**src/rtl/instr_sequencer.sv**
```systemverilog
// instr_sequencer: fetch/decode/execute sequencer with a program-memory handshake and control ROM.
// Defining INSTR_SEQUENCER_SINGLE_STEP_EN adds a step input; each step rising edge runs one instruction.
module instr_sequencer #(
  parameter logic [3:0]  RESET_PC       = 4'h0,
  parameter int unsigned TIMEOUT_CYCLES = 15
) (
  input  logic       clk,
  input  logic       rst_n,
  input  logic       run,
`ifdef INSTR_SEQUENCER_SINGLE_STEP_EN
  input  logic       step,
`endif
  output logic       pm_req,
  output logic [3:0] pm_addr,
  input  logic       pm_ack,
  input  logic [7:0] pm_data,
  output logic [3:0] rom_addr,
  input  logic [9:0] rom_prog,
  input  logic       carry_in,
  output logic [9:0] ctrl,
  output logic       ctrl_valid,
  output logic [3:0] imm,
  output logic [3:0] pc,
  output logic       halted,
  output logic       fault
);

  typedef enum logic [2:0] {IDLE, FETCH, DECODE, EXECUTE, HALT, FAULT} state_e;

  localparam logic [7:0] TMO_LAST = 8'(TIMEOUT_CYCLES - 1);

  state_e     state_q, state_d;
  logic [3:0] pc_q, pc_d;
  logic [3:0] imm_q, imm_d;
  logic [3:0] rom_addr_q, rom_addr_d;
  logic [9:0] ctrl_q, ctrl_d;
  logic       ctrl_valid_q, ctrl_valid_d;
  logic       pm_req_q, pm_req_d;
  logic       halted_q, halted_d;
  logic       fault_q, fault_d;
  logic [7:0] tmo_q, tmo_d;
  logic       start_ok;
  logic       exec_continue;

`ifdef INSTR_SEQUENCER_SINGLE_STEP_EN
  logic step_q;
  // Stepping always parks in IDLE after EXECUTE, so only IDLE looks at the step edge.
  assign start_ok      = run & step & ~step_q;
  assign exec_continue = 1'b0;

  always_ff @(posedge clk or negedge rst_n) begin
    if (!rst_n) step_q <= 1'b0;
    else        step_q <= step;
  end
`else
  assign start_ok      = run;
  assign exec_continue = run;
`endif

  always_comb begin
    state_d      = state_q;
    pc_d         = pc_q;
    imm_d        = imm_q;
    rom_addr_d   = rom_addr_q;
    ctrl_d       = ctrl_q;
    ctrl_valid_d = 1'b0;
    pm_req_d     = pm_req_q;
    halted_d     = halted_q;
    fault_d      = fault_q;
    tmo_d        = tmo_q;
    unique case (state_q)
      IDLE: begin
        if (start_ok) begin
          state_d  = FETCH;
          pm_req_d = 1'b1;
          tmo_d    = '0;
        end
      end
      FETCH: begin
        // An ack in the last allowed cycle still wins over the timeout.
        if (pm_ack && pm_req_q) begin
          rom_addr_d = pm_data[7:4];
          imm_d      = pm_data[3:0];
          pc_d       = pc_q + 4'd1;
          pm_req_d   = 1'b0;
          state_d    = DECODE;
        end else if (tmo_q == TMO_LAST) begin
          pm_req_d = 1'b0;
          fault_d  = 1'b1;
          state_d  = FAULT;
        end else begin
          tmo_d = tmo_q + 8'd1;
        end
      end
      DECODE: begin
        if (rom_addr_q == 4'hA || rom_addr_q == 4'hB) begin
          halted_d = 1'b1;
          state_d  = HALT;
        end else begin
          ctrl_d       = rom_prog;
          ctrl_valid_d = 1'b1;
          state_d      = EXECUTE;
        end
      end
      EXECUTE: begin
        if (rom_addr_q == 4'hF || (rom_addr_q == 4'hE && !carry_in)) pc_d = imm_q;
        if (exec_continue) begin
          state_d  = FETCH;
          pm_req_d = 1'b1;
          tmo_d    = '0;
        end else begin
          state_d = IDLE;
        end
      end
      HALT:    state_d = HALT;
      FAULT:   state_d = FAULT;
      default: state_d = IDLE;
    endcase
  end

  always_ff @(posedge clk or negedge rst_n) begin
    if (!rst_n) begin
      state_q      <= IDLE;
      pc_q         <= RESET_PC;
      imm_q        <= '0;
      rom_addr_q   <= '0;
      ctrl_q       <= '0;
      ctrl_valid_q <= 1'b0;
      pm_req_q     <= 1'b0;
      halted_q     <= 1'b0;
      fault_q      <= 1'b0;
      tmo_q        <= '0;
    end else begin
      state_q      <= state_d;
      pc_q         <= pc_d;
      imm_q        <= imm_d;
      rom_addr_q   <= rom_addr_d;
      ctrl_q       <= ctrl_d;
      ctrl_valid_q <= ctrl_valid_d;
      pm_req_q     <= pm_req_d;
      halted_q     <= halted_d;
      fault_q      <= fault_d;
      tmo_q        <= tmo_d;
    end
  end

  assign pm_req     = pm_req_q;
  assign pm_addr    = pc_q;
  assign rom_addr   = rom_addr_q;
  assign ctrl       = ctrl_q;
  assign ctrl_valid = ctrl_valid_q;
  assign imm        = imm_q;
  assign pc         = pc_q;
  assign halted     = halted_q;
  assign fault      = fault_q;

endmodule

```
**config.mk**
```make
export PLATFORM = asap7
export DESIGN_NAME = instr_sequencer
export DESIGN_NICKNAME = d
export VERILOG_FILES = /design/src/rtl/instr_sequencer.sv
export SDC_FILE = /design/constraint.sdc
export NUM_CORES = 1
export LEC_CHECK = 0
export ABC_AREA = 1
export CAP_MARGIN = 20
export CORE_MARGIN = 1
export CORE_UTILIZATION = 40
export CORNER = BC
export DETAILED_ROUTE_END_ITERATION = 12
export DONT_BUFFER_PORTS = 1
export PLACE_DENSITY = 0.61
export SLEW_MARGIN = 20
export SYNTH_ARGS = -nofsm -noshare
export SYNTH_HDL_FRONTEND = slang
export SYNTH_SLANG_ARGS = --single-unit
```
**constraint.sdc**
```tcl
# times in ps, capacitances in fF
create_clock -name clk -period 210 [get_ports clk]
set_clock_uncertainty 10 [all_clocks]
set_input_delay 21 -clock clk [delete_from_list [all_inputs] [get_ports clk]]
set_output_delay 21 -clock clk [all_outputs]
set_load 1 [all_outputs]
```
==> results of run 1 <==
==> stage by stage <==
stage	std cells	setup TNS (ps)	hold WS [ps]	worst slack [ps]	cell area, sq um
6_report	401	0	3.071	6.434	40.31
4_1_cts	400	0	3.299	5.875	40.17
5_1_grt	401	0	1.793	1.748	40.31
3_5_place_dp	343	-2.225	-5.312	-2.225	35.87
2_1_floorplan	279	0	-5.904	9.576	34.15
3_3_place_gp	343	0	-5.188	0.8116	35.87
==> synth_stat cells (all sizes together) <==
library cell	instances	area, sq um
AO21	23	2.012
XOR2	4	0.6415
DFFASRHQN	37	14.03
INV	43	1.954
AND4	1	0.1021
AND3	13	1.137
OAI21	27	3.149
NOR2	34	3.091
BUF	10	0.9040
NOR3	2	0.3208
AND2	5	0.4374
NAND2	29	2.770
OA21	1	0.1021
TIEHI	1	0.04374
AOI211	1	0.1750
AOI21	8	0.9331
NAND3	4	0.7727
==> worst min path at each step <==
stage | start | end | slack [ps] | cells after the start
after floorplan | rst_n | ctrl[0] | -6 | 0
after global placement | rst_n | ctrl[3] | -5 | 0
after detailed placement | rst_n | ctrl[3] | -5 | 0
after CTS | rom_prog[6] | ctrl[6] | 3 | 4
after global routing | rom_prog[4] | ctrl[4] | 2 | 4
final | rom_prog[4] | ctrl[4] | 3 | 4
==> cell type report <==
class	instances	area (sq um)
Tap cell	66	1.925
Tie cell	37	1.618
Sequential cell	37	14.03
Multi-Input combinational cell	152	15.64
Timing Repair Buffer	59	4.534
Clock buffer	7	0.6124
Inverter	43	1.954
Fill cell	436	39.56
==> critical path: stages, from the launching register on <==
cell and delay [ps]:
DFFASRHQNx1 42, BUFx3 22, INVx1 23, AND3x1 34, BUFx3 24, AND3x1 20, AO21x1 12
==> cell usage in the layout (no fill, tap or decap), drive strengths merged <==
cell	n
TIEHI	37
AND4	1
NOR3	2
NAND2	29
NAND3	4
BUF	66
INV	43
XOR2	4
AND3	13
OAI21	27
NOR2	34
OA21	1
AND2	5
DFFASRHQN	37
AOI211	1
AOI21	8
AO21	23
==> flip-flops by register name (all words and copies together) (netlist names), 3 cells and up <==
signal    cells
ctrl         10
rom_addr      4
pc            4
tmo_q         8
state_q       3
imm           4
==> cells by family (layout without fill, tap and decap cells) <==
group	after synthesis	count (layout)	share of synthesized area (%)
AO/OA/AOI/OAI	60	60	19.56
AND/OR/NAND/NOR	88	88	26.50
flip-flops	37	37	43.06
buffers and inverters	53	109	8.774
XOR/XNOR	4	4	1.970
other	1	37	0.1343
==> power by group <==
part	switching, uW	total (uW)	internal (uW)
Clock	87.6	147	59.7
Sequential	83.7	463	379
Combinational	469	756	287
==> metal layers <==
metal	up-vias	share of wire, %	GRT usage, %
M1	901	-	-
M2	1274	35	12.77
M3	96	53	14.80
M4	40	7.4	2.628
M5	0	4.9	1.911
M6	0	0	0
M7	-	0	0
==> what timing repair did <==
| item | CTS | global route |
|---|---|---|
| endpoints found under the setup margin | 1 | 2 |
| gates resized for setup | 0 | 0 |
| endpoints found under the hold margin | 57 | 0 |
| setup buffers | 3 | 1 |
| hold buffers | 47 | 0 |
==> impl_metrics.py, run 1 <==
metrics = {
    "timing": {
        "period_share_pct": 96.94,
        "setup_viol": 0,
        "timing_hold_violations_final": 0,
        "grt_setup_unrepaired": "false",
        "slew_viol_final": 0,
        "relSlewSlack_pct": 62.38,
        "worst_pin_slew_ps": 120.4,
        "fmax_ghz": 4.912,
        "period_needed_ps": 203.6,
    },
    "cts": {
        "cts_tree": "built",
        "cts_buffer_depth": 2,
        "clkSlewWorstSetupHoldPaths_ps": 25,
        "cts_max_level": 2,
        "cts_buffers": 5,
        "insertion_delay_ps": 38,
        "cts_root_buf": "BUFx2",
        "cts.sinks": 37,
    },
    "synth": {
        "ys_warn_count": 1,
        "syn_avg_cell_area_sq_um": 0.1340,
        "ys_seq_elements": 37,
        "synth_area_sq_um": 32.57,
        "netlist_instances": 243,
        "yosysSeqAreaShare_pct": 43.06,
        "ys_types": 24,
    },
    "critical_path": {
        "timing.rr.end": "ctrl[1]",
        "worstReg2RegStart": "state_q[1]",
        "critPathCapture": "ctrl[1]",
        "cp_data_arrival_time_ps": 219,
        "worstPathRequired_ps": 226,
        "critPathLaunch": "state_q[1]",
        "start_kind": "flop",
        "crit_path_end_kind": "flop",
        "path_class": "reg -> reg",
        "r2r_slack_ps": 6,
        "ff2ff_path_depth": 6,
        "path_max_fanout": 10,
    },
    "global_routing": {
        "grt_use_total_pct": 6.631,
        "grt_pass1_vias": 2301,
        "grt_overflow": 0,
        "grt_max_degree": 38,
        "grt_pass1_wl_microns": 1047,
    },
    "cells_and_area": {
        "utilization_pct": 50.47,
        "finalNetCount": 358,
        "drive_gt1_share_pct": 25.67,
        "area_growth_pct": 23.77,
        "antenna_cells": 0,
    },
    "place": {
        "dpl.hpwl_microns": 440.5,
        "gp_congestion": 0.5180,
        "port_buffers": 0,
    },
    "route": {
        "vias": 2311,
        "drt_iter0_markers": 23,
        "wl_per_cell_microns": 1.584,
        "vias_per_cell": 5.763,
        "wl_m3_microns": 336,
        "drt_wl_total_microns": 635,
        "drc": 0,
        "ant_nets": 0,
        "wl_m2_microns": 220,
        "dr.pass1.iters": 2,
        "wl_m4_microns": 47,
    },
    "floorplanning": {
        "io_pins": 53,
        "initial_core_util_pct": 40.78,
        "num_rows": 33,
        "core_area_sq_um": 79.87,
        "die_x_microns": 11.02,
        "die-area_sq_um": 121.5,
        "die_y_microns": 11.02,
    },
    "job": {
        "maxCapViolations": 0,
    },
    "power": {
        "powerDensity_nw_per_um2": 33890,
        "cellLeakagePower_uw": 0.01893,
        "finalPower_uw": 1366,
        "peakVddDrop_mv": 6.397,
    },
    "min_path": {
        "min_path_type": "in -> reg",
    },
    "run_status": {
        "status": "complete, no violations",
    },
}
(Power assumes the default switching activity.)
==> run 2: changes to the inputs <==
Settings changed: ABC_AREA 1 to unset, CELL_PAD_IN_SITES_DETAIL_PLACEMENT set to 0, CELL_PAD_IN_SITES_GLOBAL_PLACEMENT set to 1, PLACE_DENSITY 0.61 to 0.73.
==> run 2 against run 1 <==
  * Worst hold slack worse by 1.8 ps
  * Area after synthesis is 14% lower
  * Die area is 11% lower
  * Core utilization is 1.7 points higher
  * Largest cell class is now flip-flops and latches
  * Critical path type unchanged
==> impl_metrics.py, run 2 <==
metrics = {
    "power": {
        "cellLeakagePower_uw": 0.01711,
        "peakVddDrop_mv": 4.740,
        "powerDensity_nw_per_um2": 27320,
    },
    "critical_path": {
        "crit_path_end_kind": "flop",
        "path_class": "reg -> reg",
        "start_kind": "flop",
        "cp_data_arrival_time_ps": 215,
        "path_max_fanout": 5,
        "worstPathRequired_ps": 225,
    },
    "global_routing": {
        "grt_overflow": 0,
        "grt_max_degree": 38,
        "grt_use_total_pct": 6.551,
        "grt_pass1_vias": 1848,
        "grt_pass1_wl_microns": 900,
    },
    "cts": {
        "cts_max_level": 2,
        "cts_buffer_depth": 2,
        "clkSlewWorstSetupHoldPaths_ps": 23,
        "cts_root_buf": "BUFx2",
        "cts_buffers": 5,
        "cts.sinks": 37,
        "insertion_delay_ps": 38,
        "cts_tree": "built",
    },
    "synth": {
        "ys_seq_elements": 37,
        "synth-async-reset-ratio_pct": 100.0,
        "synthDominantCellAreaShare_pct": 49.95,
        "synth_area_leaders": "DFFASRHQNx1, AO21x1, AND3x1",
        "netlist_instances": 206,
        "synth_area_sq_um": 28.08,
        "ys_warn_count": 1,
        "synthFlopType": "DFFASRHQNx1",
        "yosysSeqAreaShare_pct": 49.95,
        "synth_top_area_cell": "DFFASRHQNx1",
        "synth.top_cells.by_count": "DFFASRHQNx1, INVx1, AO21x1",
        "syn_avg_cell_area_sq_um": 0.1363,
        "ys_types": 29,
    },
    "floorplanning": {
        "io_pins": 53,
        "die-area_sq_um": 107.7,
        "die_x_microns": 10.38,
        "core_area_sq_um": 67.36,
        "num_rows": 30,
        "die_y_microns": 10.38,
        "initial_core_util_pct": 41.69,
    },
    "timing": {
        "relSlewSlack_pct": 62.33,
        "timing_hold_violations_final": 0,
        "period_needed_ps": 200.2,
        "period_share_pct": 95.35,
        "finalSetupTns_ps": 0,
        "setup_slack_ps": 9.770,
        "slew_viol_final": 0,
        "grt_setup_unrepaired": "false",
        "worst_pin_slew_ps": 120.5,
        "setup_viol": 0,
        "fmax_ghz": 4.994,
    },
    "route": {
        "dr.pass1.iters": 2,
        "drt_wl_total_microns": 572,
        "ant_nets": 0,
        "wl_per_cell_microns": 1.634,
        "wl_m2_microns": 243,
        "drc": 0,
        "vias_per_cell": 6.226,
        "vias": 2179,
        "wl_m3_microns": 241,
        "wl_m4_microns": 68,
        "drt_iter0_markers": 23,
    },
    "cells_and_area": {
        "fin_area_sq_um": 35.14,
        "drive_gt1_share_pct": 28.97,
        "stdcell_count": 350,
        "final_cell_mix": "BUFx2, INVx1, DFFASRHQNx1, TIEHIx1, AO21x1",
        "finalNetCount": 313,
        "area_growth_pct": 25.13,
        "antenna_cells": 0,
        "final_common_cell": "BUFx2",
        "largest_reg_flops": 10,
    },
    "place": {
        "dp.cells": 302,
        "dpl.hpwl_microns": 406.4,
        "post_dp_cell_area_sq_um": 31.54,
        "port_buffers": 0,
        "gp_congestion": 0.5113,
        "place_ws_ps": 14.43,
    },
    "min_path": {
        "min_path_type": "in -> async",
    },
    "job": {
        "maxCapViolations": 0,
    },
    "run_status": {
        "status": "complete, no violations",
    },
}
==> run 2: cells by family (layout without fill, tap and decap cells) <==
group	after synthesis	count (layout)	share of synthesized area [%]
buffers and inverters	50	98	9.138
DFF	37	37	49.95
AOI/OAI and AO/OA	53	53	19.16
and+or+nand+nor	65	65	21.60
other	1	37	0.1558
==> run 2: stage by stage <==
stage | power, uW | util, % | hold WS (ps)
floorplan | 762.8 | - | -5.904
global placement | 807.9 | 46.82 | -5.041
detailed placement | 808.0 | 46.82 | -5.021
CTS | 966.1 | 52.16 | 1.583
global route | 999.8 | 52.16 | 0.7807
finish | 960.1 | 52.16 | 1.294
==> run 2: cell type report <==
| cell class | instances | area, sq um |
|---|---|---|
| tap | 60 | 1.750 |
| sequential | 37 | 14.03 |
| tie | 37 | 1.618 |
| inverter | 39 | 1.735 |
| multi-input combinational | 118 | 11.45 |
| timing repair buffer | 52 | 3.951 |
| clock buffer | 7 | 0.6124 |
| fill | 370 | 32.22 |
==> run 2: what timing repair did <==
action	in CTS	in global routing
endpoints found under the hold margin	59	0
hold buffers	41	0
resized for setup	0	0
setup buffers	0	0
==> run 2: routing by layer <==
metal  global-route usage [%]  part of all wire [%]  vias to the layer above
M7                          0                     0                        -
M6                          0                     0                        0
M5                      1.934                   3.1                        0
M4                      3.087                    12                       26
M3                      11.19                    42                      146
M2                      16.24                    42                     1186
M1                          -                     -                      821
==> run 2: critical path, cell delays in order, from the launching register on <==
cell and delay [ps]:
DFFASRHQNx1 55, OR4x1 33, OR3x1 27, OR4x1 34, OAI21x1 11, OA21x2 16
==> run 2: worst paths after layout <==
path                       startpoint     endpoint  slack, ps  cells past startpoint
max reg2reg                  tmo_q[2]     tmo_q[7]         10                      5
min reg2reg                    pm_req       pm_req         30                      1
min in group clk           pm_data[4]  rom_addr[0]          3                      4
max                          tmo_q[2]     tmo_q[7]         10                      5
min                             rst_n        pc[3]          1                      2
max in group asynchronous       rst_n     tmo_q[3]        162                      2
==> run 2: power by group <==
| group | switching (uW) | internal [uW] | leakage (uW) |
|---|---|---|---|
| Combinational | 227 | 176 | 0.0127 |
| Sequential | 73.1 | 343 | 0.00400 |
| Clock | 81.4 | 59.6 | 0.000413 |
